===== src/rtl/jk_cmd_sequencer.sv =====
`default_nettype none
// ============================================================================
// Module      : jk_cmd_sequencer
// Description : Queues JK flip-flop commands (op + repeat count) in a small
//               FIFO and plays them back on registered J/K outputs. Each
//               command drives J/K for cmd_rpt+1 cycles. Back-to-back commands
//               follow each other with no idle cycle between them.
//
// Ports       : clk        - rising-edge clock
//               reset      - asynchronous, active-low reset
//               cmd_valid  - command offered
//               cmd_op     - 00 hold, 01 reset, 10 set, 11 toggle (J=op[1], K=op[0])
//               cmd_rpt    - op is held for cmd_rpt+1 cycles
//               cmd_ready  - FIFO has room (fifo_level < DEPTH)
//               J, K       - registered drive to the downstream JK flip-flop
//               busy       - a command is playing
//               q_pred     - predicted downstream Q (0 unless shadow enabled)
//               fifo_level - queued entries, excluding the playing command
//
// Macro       : JK_SEQ_SHADOW_EN - when defined, adds a shadow JK flip-flop
//               that tracks J/K and drives q_pred. When undefined, q_pred
//               is tied to 0.
//
// Revision    : 1.0 - initial release
// ============================================================================
module jk_cmd_sequencer #(
  parameter int DEPTH = 4,
  parameter int CNT_W = 4
) (
  input  logic                     clk,
  input  logic                     reset,
  input  logic                     cmd_valid,
  input  logic [1:0]               cmd_op,
  input  logic [CNT_W-1:0]         cmd_rpt,
  output logic                     cmd_ready,
  output logic                     J,
  output logic                     K,
  output logic                     busy,
  output logic                     q_pred,
  output logic [$clog2(DEPTH):0]   fifo_level
);

  localparam int PTR_W = $clog2(DEPTH);
  localparam int LVL_W = PTR_W + 1;
  localparam int ENT_W = 2 + CNT_W;

  localparam logic [0:0] S_IDLE = 1'b0;
  localparam logic [0:0] S_PLAY = 1'b1;

  // FIFO storage: {op, rpt}; contents need no reset, only the pointers do
  logic [ENT_W-1:0] mem_q [DEPTH];
  logic [PTR_W-1:0] wr_ptr_q, wr_ptr_d;
  logic [PTR_W-1:0] rd_ptr_q, rd_ptr_d;
  logic [LVL_W-1:0] level_q, level_d;

  logic [0:0]       state_q, state_d;
  logic [CNT_W-1:0] cnt_q, cnt_d;
  logic             j_q, j_d;
  logic             k_q, k_d;
  logic             busy_q, busy_d;

  logic             push;
  logic             pop;
  logic             nonempty;
  logic [ENT_W-1:0] head;

  assign cmd_ready  = (level_q < LVL_W'(DEPTH));
  assign push       = cmd_valid & cmd_ready;
  assign nonempty   = (level_q != '0);
  assign head       = mem_q[rd_ptr_q];

  assign J          = j_q;
  assign K          = k_q;
  assign busy       = busy_q;
  assign fifo_level = level_q;

  // Playback FSM. A pop happens only when the FIFO was already non-empty
  // before this edge, so a command pushed now starts one edge later.
  always_comb begin
    state_d = state_q;
    cnt_d   = cnt_q;
    j_d     = j_q;
    k_d     = k_q;
    busy_d  = busy_q;
    pop     = 1'b0;
    case (state_q)
      S_IDLE: begin
        if (nonempty) begin
          pop     = 1'b1;
          j_d     = head[CNT_W+1];
          k_d     = head[CNT_W];
          cnt_d   = head[CNT_W-1:0];
          busy_d  = 1'b1;
          state_d = S_PLAY;
        end
      end
      S_PLAY: begin
        if (cnt_q != '0) begin
          cnt_d = cnt_q - CNT_W'(1);
        end else if (nonempty) begin
          // Chain straight into the next command without a bubble
          pop     = 1'b1;
          j_d     = head[CNT_W+1];
          k_d     = head[CNT_W];
          cnt_d   = head[CNT_W-1:0];
        end else begin
          j_d     = 1'b0;
          k_d     = 1'b0;
          busy_d  = 1'b0;
          state_d = S_IDLE;
        end
      end
      default: state_d = S_IDLE;
    endcase
  end

  always_comb begin
    wr_ptr_d = push ? wr_ptr_q + PTR_W'(1) : wr_ptr_q;
    rd_ptr_d = pop  ? rd_ptr_q + PTR_W'(1) : rd_ptr_q;
    case ({push, pop})
      2'b10:   level_d = level_q + LVL_W'(1);
      2'b01:   level_d = level_q - LVL_W'(1);
      default: level_d = level_q;
    endcase
  end

  always_ff @(posedge clk or negedge reset) begin
    if (!reset) begin
      state_q  <= S_IDLE;
      cnt_q    <= '0;
      j_q      <= 1'b0;
      k_q      <= 1'b0;
      busy_q   <= 1'b0;
      wr_ptr_q <= '0;
      rd_ptr_q <= '0;
      level_q  <= '0;
    end else begin
      state_q  <= state_d;
      cnt_q    <= cnt_d;
      j_q      <= j_d;
      k_q      <= k_d;
      busy_q   <= busy_d;
      wr_ptr_q <= wr_ptr_d;
      rd_ptr_q <= rd_ptr_d;
      level_q  <= level_d;
    end
  end

  always_ff @(posedge clk) begin
    if (push) begin
      mem_q[wr_ptr_q] <= {cmd_op, cmd_rpt};
    end
  end

`ifdef JK_SEQ_SHADOW_EN
  // Shadow flip-flop sees the same registered J/K as the downstream device
  logic q_pred_q, q_pred_d;

  always_comb begin
    case ({j_q, k_q})
      2'b01:   q_pred_d = 1'b0;
      2'b10:   q_pred_d = 1'b1;
      2'b11:   q_pred_d = ~q_pred_q;
      default: q_pred_d = q_pred_q;
    endcase
  end

  always_ff @(posedge clk or negedge reset) begin
    if (!reset) begin
      q_pred_q <= 1'b0;
    end else begin
      q_pred_q <= q_pred_d;
    end
  end

  assign q_pred = q_pred_q;
`else
  assign q_pred = 1'b0;
`endif

endmodule
`default_nettype wire


===== config.mk =====
export PLATFORM = ihp-sg13g2
export DESIGN_NAME = jk_cmd_sequencer
export DESIGN_NICKNAME = d
export VERILOG_FILES = /design/src/rtl/jk_cmd_sequencer.sv
export SDC_FILE = /design/constraint.sdc
export NUM_CORES = 1
export LEC_CHECK = 0
export BUFFER_PORTS_ARGS = -buffer_cell sg13g2_buf_2
export CORE_ASPECT_RATIO = 0.5
export CORE_MARGIN = 22
export CORE_UTILIZATION = 32
export CTS_CLUSTER_SIZE = 8
export DETAILED_ROUTE_END_ITERATION = 10
export HOLD_SLACK_MARGIN = 0.06
export PLACE_DENSITY = 0.5
export SETUP_SLACK_MARGIN = 0.3
export SLEW_MARGIN = 25
export SYNTH_ARGS = -nofsm -noshare
export SYNTH_HDL_FRONTEND = slang
export SYNTH_SLANG_ARGS = --single-unit
export TNS_END_PERCENT = 5

===== constraint.sdc =====
create_clock -name clk -period 2.6 [get_ports clk]
set_input_delay 0.39 -clock clk [delete_from_list [all_inputs] [get_ports clk]]
set_output_delay 0.39 -clock clk [all_outputs]
set_load 0.02 [all_outputs]

==> results of run 1 <==
-- cells by family (layout without fill, tap and decap cells) --
kind of cell | count (synthesis) | in the layout
buffers and inverters | 12 | 34
other | 2 | 25
muxes | 30 | 30
DFF | 39 | 39
and+or+nand+nor | 37 | 37
xor gates and xnor gates | 7 | 7
AOI/OAI and AO/OA | 20 | 20
-- tightest hold or removal path, stage by stage, from the launching register on --
cell and delay [ns]:
dfrbpq_1 0.18, inv_1 0.03, a22oi_1 0.05
-- power by group --
part           switching (mW)  internal (mW)  total (mW)
Sequential              0.151           1.20        1.35
Clock                   0.155          0.255       0.410
Combinational           0.229          0.334       0.562
Total                   0.534           1.79        2.32
-- flip-flops by register name, summed over array words and instances, names as in the netlist, 2 cells and up --
| register | flops |
|---|---|
| mem_q | 24 |
| rd_ptr_q | 2 |
| cnt_q | 4 |
| wr_ptr_q | 2 |
| fifo_level | 3 |
-- metrics by stage --
| step | hold slack, ns | utilization [%] | setup slack, ns |
|---|---|---|---|
| 2_1_floorplan | 0.299 | - | 1.55 |
| 3_3_place_gp | 0.298 | 36.7 | 1.21 |
| 3_5_place_dp | 0.307 | 36.7 | 1.21 |
| 4_1_cts | 0.315 | 38.9 | 1.38 |
| 5_1_grt | 0.325 | 38.9 | 1.31 |
| 6_report | 0.308 | 38.9 | 1.41 |
-- worst paths after layout --
path	startpoint	end	slack [ns]	cells past startpoint
setup / recovery	cmd_valid	mem_q[0][1]	1.41	4
hold / removal	busy	busy	0.31	2
setup reg to reg	fifo_level[2]	mem_q[0][1]	1.42	3
hold reg to reg	busy	busy	0.31	2
max in group asynchronous	reset	cnt_q[1]	1.82	2
min in group asynchronous	reset	wr_ptr_q[1]	0.47	1
-- layer usage --
| metal | track usage (%) | part of all wire [%] | vias to the layer above |
|---|---|---|---|
| Metal1 | - | - | 625 |
| Metal5 | 0 | 0 | - |
| Metal4 | 0 | 0.27 | 0 |
| Metal2 | 7.17 | 48 | 506 |
| Metal3 | 6.41 | 52 | 8 |
-- cells in the final DEF, fill, tap and decap left out, types with 5 or more instances in the layout --
master | synthesis | routed
a22oi_1 | 6 | 6
buf_2 | 4 | 15
nand2_1 | 8 | 8
mux2_1 | 24 | 24
dfrbpq_1 | 39 | 39
o21ai_1 | 10 | 10
buf_8 | 0 | 9
mux4_1 | 6 | 6
inv_1 | 5 | 6
tiehi | 1 | 24
xnor2_1 | 5 | 5
-- area by class of cell --
class | count | area share, %
Clock inverter | 1 | 0.143
Inverter | 5 | 0.714
Sequential cell | 39 | 50.1
Multi-Input combinational cell | 94 | 34.4
Clock buffer | 9 | 5.57
Tie cell | 25 | 4.76
Timing Repair Buffer | 19 | 4.33
==> flow_summary.yaml, run 1 <==
layout:
  drive_gt1_share_pct: 14.6
  area_delta_synth_final_pct: 14.6
  final_net_count: 202
  final_cells: 192
  n_antenna_cell: 0
  seqCellArea_mm2: 0.00191
  stdcell_area_mm2: 0.00381
  multi_input_area_mm2: 0.00131
  fillerInstances: 596
clock_network:
  clock-root-buffer: "buf_8"
  post_cts_resized: 0
  cts.path.max_buffers: 2
  cts_tree: "built"
  clock_latency_ns: 0.17
  clk_pin_slew_ns: 0.03
  postCtsSetupBuffers: 0
  numCtsBuffers: 9
  htree_levels: 3
  clock_sinks: 39
  cts_hold_buf: 0
sta:
  max_slew.worst_pin.slew_ns: 0.372
  drv_fanout: 0
  maxSlewViolCount: 0
  fmax_mhz: 837
  rsz0062_at_grt: "false"
  skew_ns: 0.00200
  setup_tns_ns: 0
  timing.final.crit_share_pct: 45.9
  hold_viol_final: 0
  relSlewSlack_pct: 85.1
  setup_viol_count_final: 0
  fin_crit_ns: 1.19
synth:
  syn_inst: 147
  synth_simple_gate_area_share_pct: 10.6
  avgSynthCellArea_um2: 22.6
  synth_compound_area_share_pct: 5.77
  netlist_area_mm2: 0.00333
  yosysTopAreaCell: "dfrbpq_1"
  synth_comb_area_leader: "multiplexers"
  synth-seq-cells: 39
  synth_top_area_share_pct: 57.4
  synth_cell_type_count: 27
  synth_area_leaders: "dfrbpq_1, mux2_1, mux4_1"
  yosys_warnings: 1
  synth_common_cells: "dfrbpq_1, mux2_1, o21ai_1"
  synth_flop_cell: "dfrbpq_1"
  synth_xor_area_share_pct: 3.05
  synthMuxAreaShare_pct: 19.9
  ys_seq_area_share_pct: 57.4
  yosysMostFrequentCell: "dfrbpq_1"
die:
  dieArea_mm2: 0.0219
  core_area_mm2: 0.00980
  placementRows: 18
  taps: 0
  io_pins: 17
  die_w_um: 188
  die_h_um: 116
  start_util_pct: 34.0
routing:
  routedWlPerCell_um: 26.6
  wl_metal2_mm: 2.44
  post_drt_via_cell_ratio: 5.93
  drtPass1Iterations: 4
  route.metal3.wl_mm: 2.65
  initialDrtViolationCount: 23
  post-route-drc-count: 0
  dr_wl_metal4_um: 14
  drtAntennaViolNets: 0
  vias: 1139
  wl_mm: 5.11
global_route:
  grt_max_degree: 9
  grt_pass1_vias: 1302
  grt_overflow: 0
  antenna_found_initial: 0
  grt.total_usage_pct: 3.38
  grt_pass1_wl_mm: 8.14
power:
  peakVddDrop_mv: 4.84
  p_per_area_mw_per_mm2: 609
  p_total_mw: 2.32
  leakage_nw: 395
placement:
  gp_congestion: 0.479
  port_buffers: 15
  dpl.hpwl_mm: 3.66
  placed_area_mm2: 0.00360
  place_inst: 182
setup_path:
  worstSetupPathType: "in -> reg"
  cp-end-kind: "flop"
  critPathBufInv: 1
  start_kind: "input port"
  path_delay_family: "simple AND/OR/NAND/NOR gates"
  max_stage_delay_ns: 0.36
  worstPathMaxFanout: 7
  arrival_ns: 1.24
  path_cells: "buf_2 > nand2b_1 > nor3_2 > mux2_1"
  required_ns: 2.65
  critPathSlowestCell: "nor3_2"
run:
  cap_violations: 0
status:
  status: "completed"
hold_path:
  hold_class: "reg -> reg"
Note: power is estimated with default switching activity, not from simulation.
==> inputs of run 2 (changes only) <==
- clock period: 2.6 -> 1.2 ns (I/O delays scaled with it)
==> flow_summary.yaml, run 2 (synthesized netlist as in run 1, its figures left out) <==
setup_path:
  required_ns: 1.24
  arrival_ns: 0.96
  r2r_slack_ns: 0.28
  critPathSlowestCell: "or4_1"
  cp-end-kind: "flop"
  path_cells: "or4_1 > and2_2 > o21ai_1 > nand4_1"
  start_kind: "flop"
  worstPathMaxFanout: 8
  r2r_cells: 4
  critPathBufInv: 0
  path_delay_family: "simple AND/OR/NAND/NOR gates"
  worstSetupPathType: "reg -> reg"
  regToRegStartpoint: "cnt_q[2]"
  max_stage_delay_ns: 0.26
  regToRegEndpoint: "fifo_level[1]"
sta:
  hold_slack_ns: 0.221
  hold_viol_final: 0
  max_slew.worst_pin.slew_ns: 0.166
  timing.final.crit_share_pct: 76.7
  skew_ns: 0.00493
  setup_tns_ns: 0
  fin_crit_ns: 0.921
  setup_viol_count_final: 0
  rsz0062_at_grt: "true"
  maxSlewViolCount: 0
  relSlewSlack_pct: 93.4
  fmax_mhz: 1090
  drv_fanout: 0
die:
  taps: 0
  dieArea_mm2: 0.0219
  io_pins: 17
  placementRows: 18
  start_util_pct: 34.0
  die_h_um: 116
  core_area_mm2: 0.00980
  die_w_um: 188
clock_network:
  cts.path.max_buffers: 2
  clock_sinks: 39
  cts_tree: "built"
  clock-root-buffer: "buf_8"
  clk_pin_slew_ns: 0.03
  cts_hold_buf: 0
  numCtsBuffers: 9
  clock_latency_ns: 0.17
  htree_levels: 3
power:
  p_per_area_mw_per_mm2: 1280
  leakage_nw: 380
  peakVddDrop_mv: 10.3
layout:
  mostFrequentLayoutCells: "dfrbpq_1, mux2_1, tiehi"
  final_net_count: 222
  regMostFlops: "mem_q"
  area_delta_synth_final_pct: 22.6
  drive_gt1_share_pct: 22.9
  final_common_cell: "dfrbpq_1"
  largest_reg_flops: 24
  n_antenna_cell: 0
global_route:
  grt_overflow: 0
  grt.total_usage_pct: 3.51
  grt_pass1_vias: 1360
  grt_pass1_wl_mm: 8.47
  antenna_found_initial: 0
  grt_max_degree: 9
hold_path:
  hold_class: "in -> reg"
  hold_path_startpoint: "cmd_rpt[0]"
  hold_depth: 2
  hold_end: "mem_q[0][0]"
routing:
  post-route-drc-count: 0
  dr_wl_metal4_um: 81
  post_drt_via_cell_ratio: 5.68
  drtAntennaViolNets: 0
  routedWlPerCell_um: 25.2
  route.metal3.wl_mm: 2.59
  wl_metal2_mm: 2.81
  initialDrtViolationCount: 38
  vias: 1238
  wl_mm: 5.49
  drtPass1Iterations: 4
placement:
  port_buffers: 15
  dpl.hpwl_mm: 3.86
  gp_congestion: 0.473
run:
  cap_violations: 0
status:
  status: "completed"
## run 2: changes by cell type in the layout (fill, tap and decap cells not counted), sizes merged
| cell | change |
|---|---|
| buf | +26 |
## run 2: worst reg2reg max path: cells and delay by family, from the launching register on
kind | cells | stage delay (ns)
compound gates | 1 | 0.06
simple gates | 3 | 0.55
flops | 1 | 0.19
## run 2: layout make-up
cell class              instances  area, um^2
clock buffers                  15         256
inverters                       5        32.7
repair buffers                 39         359
fillers                       593        5720
clock inverters                 1        5.44
tie cells                      25         181
flip-flops and latches         39        1930
multi-input cells              94        1320
## run 2: metal layers
metal	track usage, %	part of all wire (%)	vias to the layer above
Metal5	0	0	-
Metal4	0	1.5	0
Metal3	6.32	47	18
Metal2	7.87	51	546
Metal1	-	-	674
## run 2: how the worst max path moves through the flow
stage	from	to	slack [ns]	cells past startpoint
floorplan	fifo_level[2]	mem_q[0][0]	0.26	4
global placement	fifo_level[2]	mem_q[1][3]	0.19	4
detailed placement	wr_ptr_q[0]	mem_q[1][2]	0.16	3
CTS	cnt_q[3]	fifo_level[1]	0.26	4
global route	fifo_level[2]	mem_q[3][5]	0.22	6
finish	cnt_q[2]	fifo_level[1]	0.28	4
## run 2: per-stage QoR
stage                     instances  setup slack [ns]  total power [mW]  utilization (%)  cell area [um^2]
after floorplan                 170             0.264              3.86                -              3500
after global placement          188             0.192              4.19             37.3              3650
after detailed placement        188             0.161              4.21             37.3              3650
after CTS                       213             0.258              5.24             41.0              4020
after global routing            218             0.223              5.50             41.7              4080
final                           218             0.279              5.25             41.7              4080
## run 2: power breakdown
part,switching [mW],total [mW],internal [mW]
combinational,0.555,1.35,0.795
clock,0.364,0.973,0.609
sequential,0.300,2.92,2.62
total,1.22,5.25,4.03
## run 2: repair_timing
action,4_1_cts,5_1_grt
setup buffers,9,5
resized for setup,5,9
pin swaps,4,6
endpoints found under the setup margin,36,36
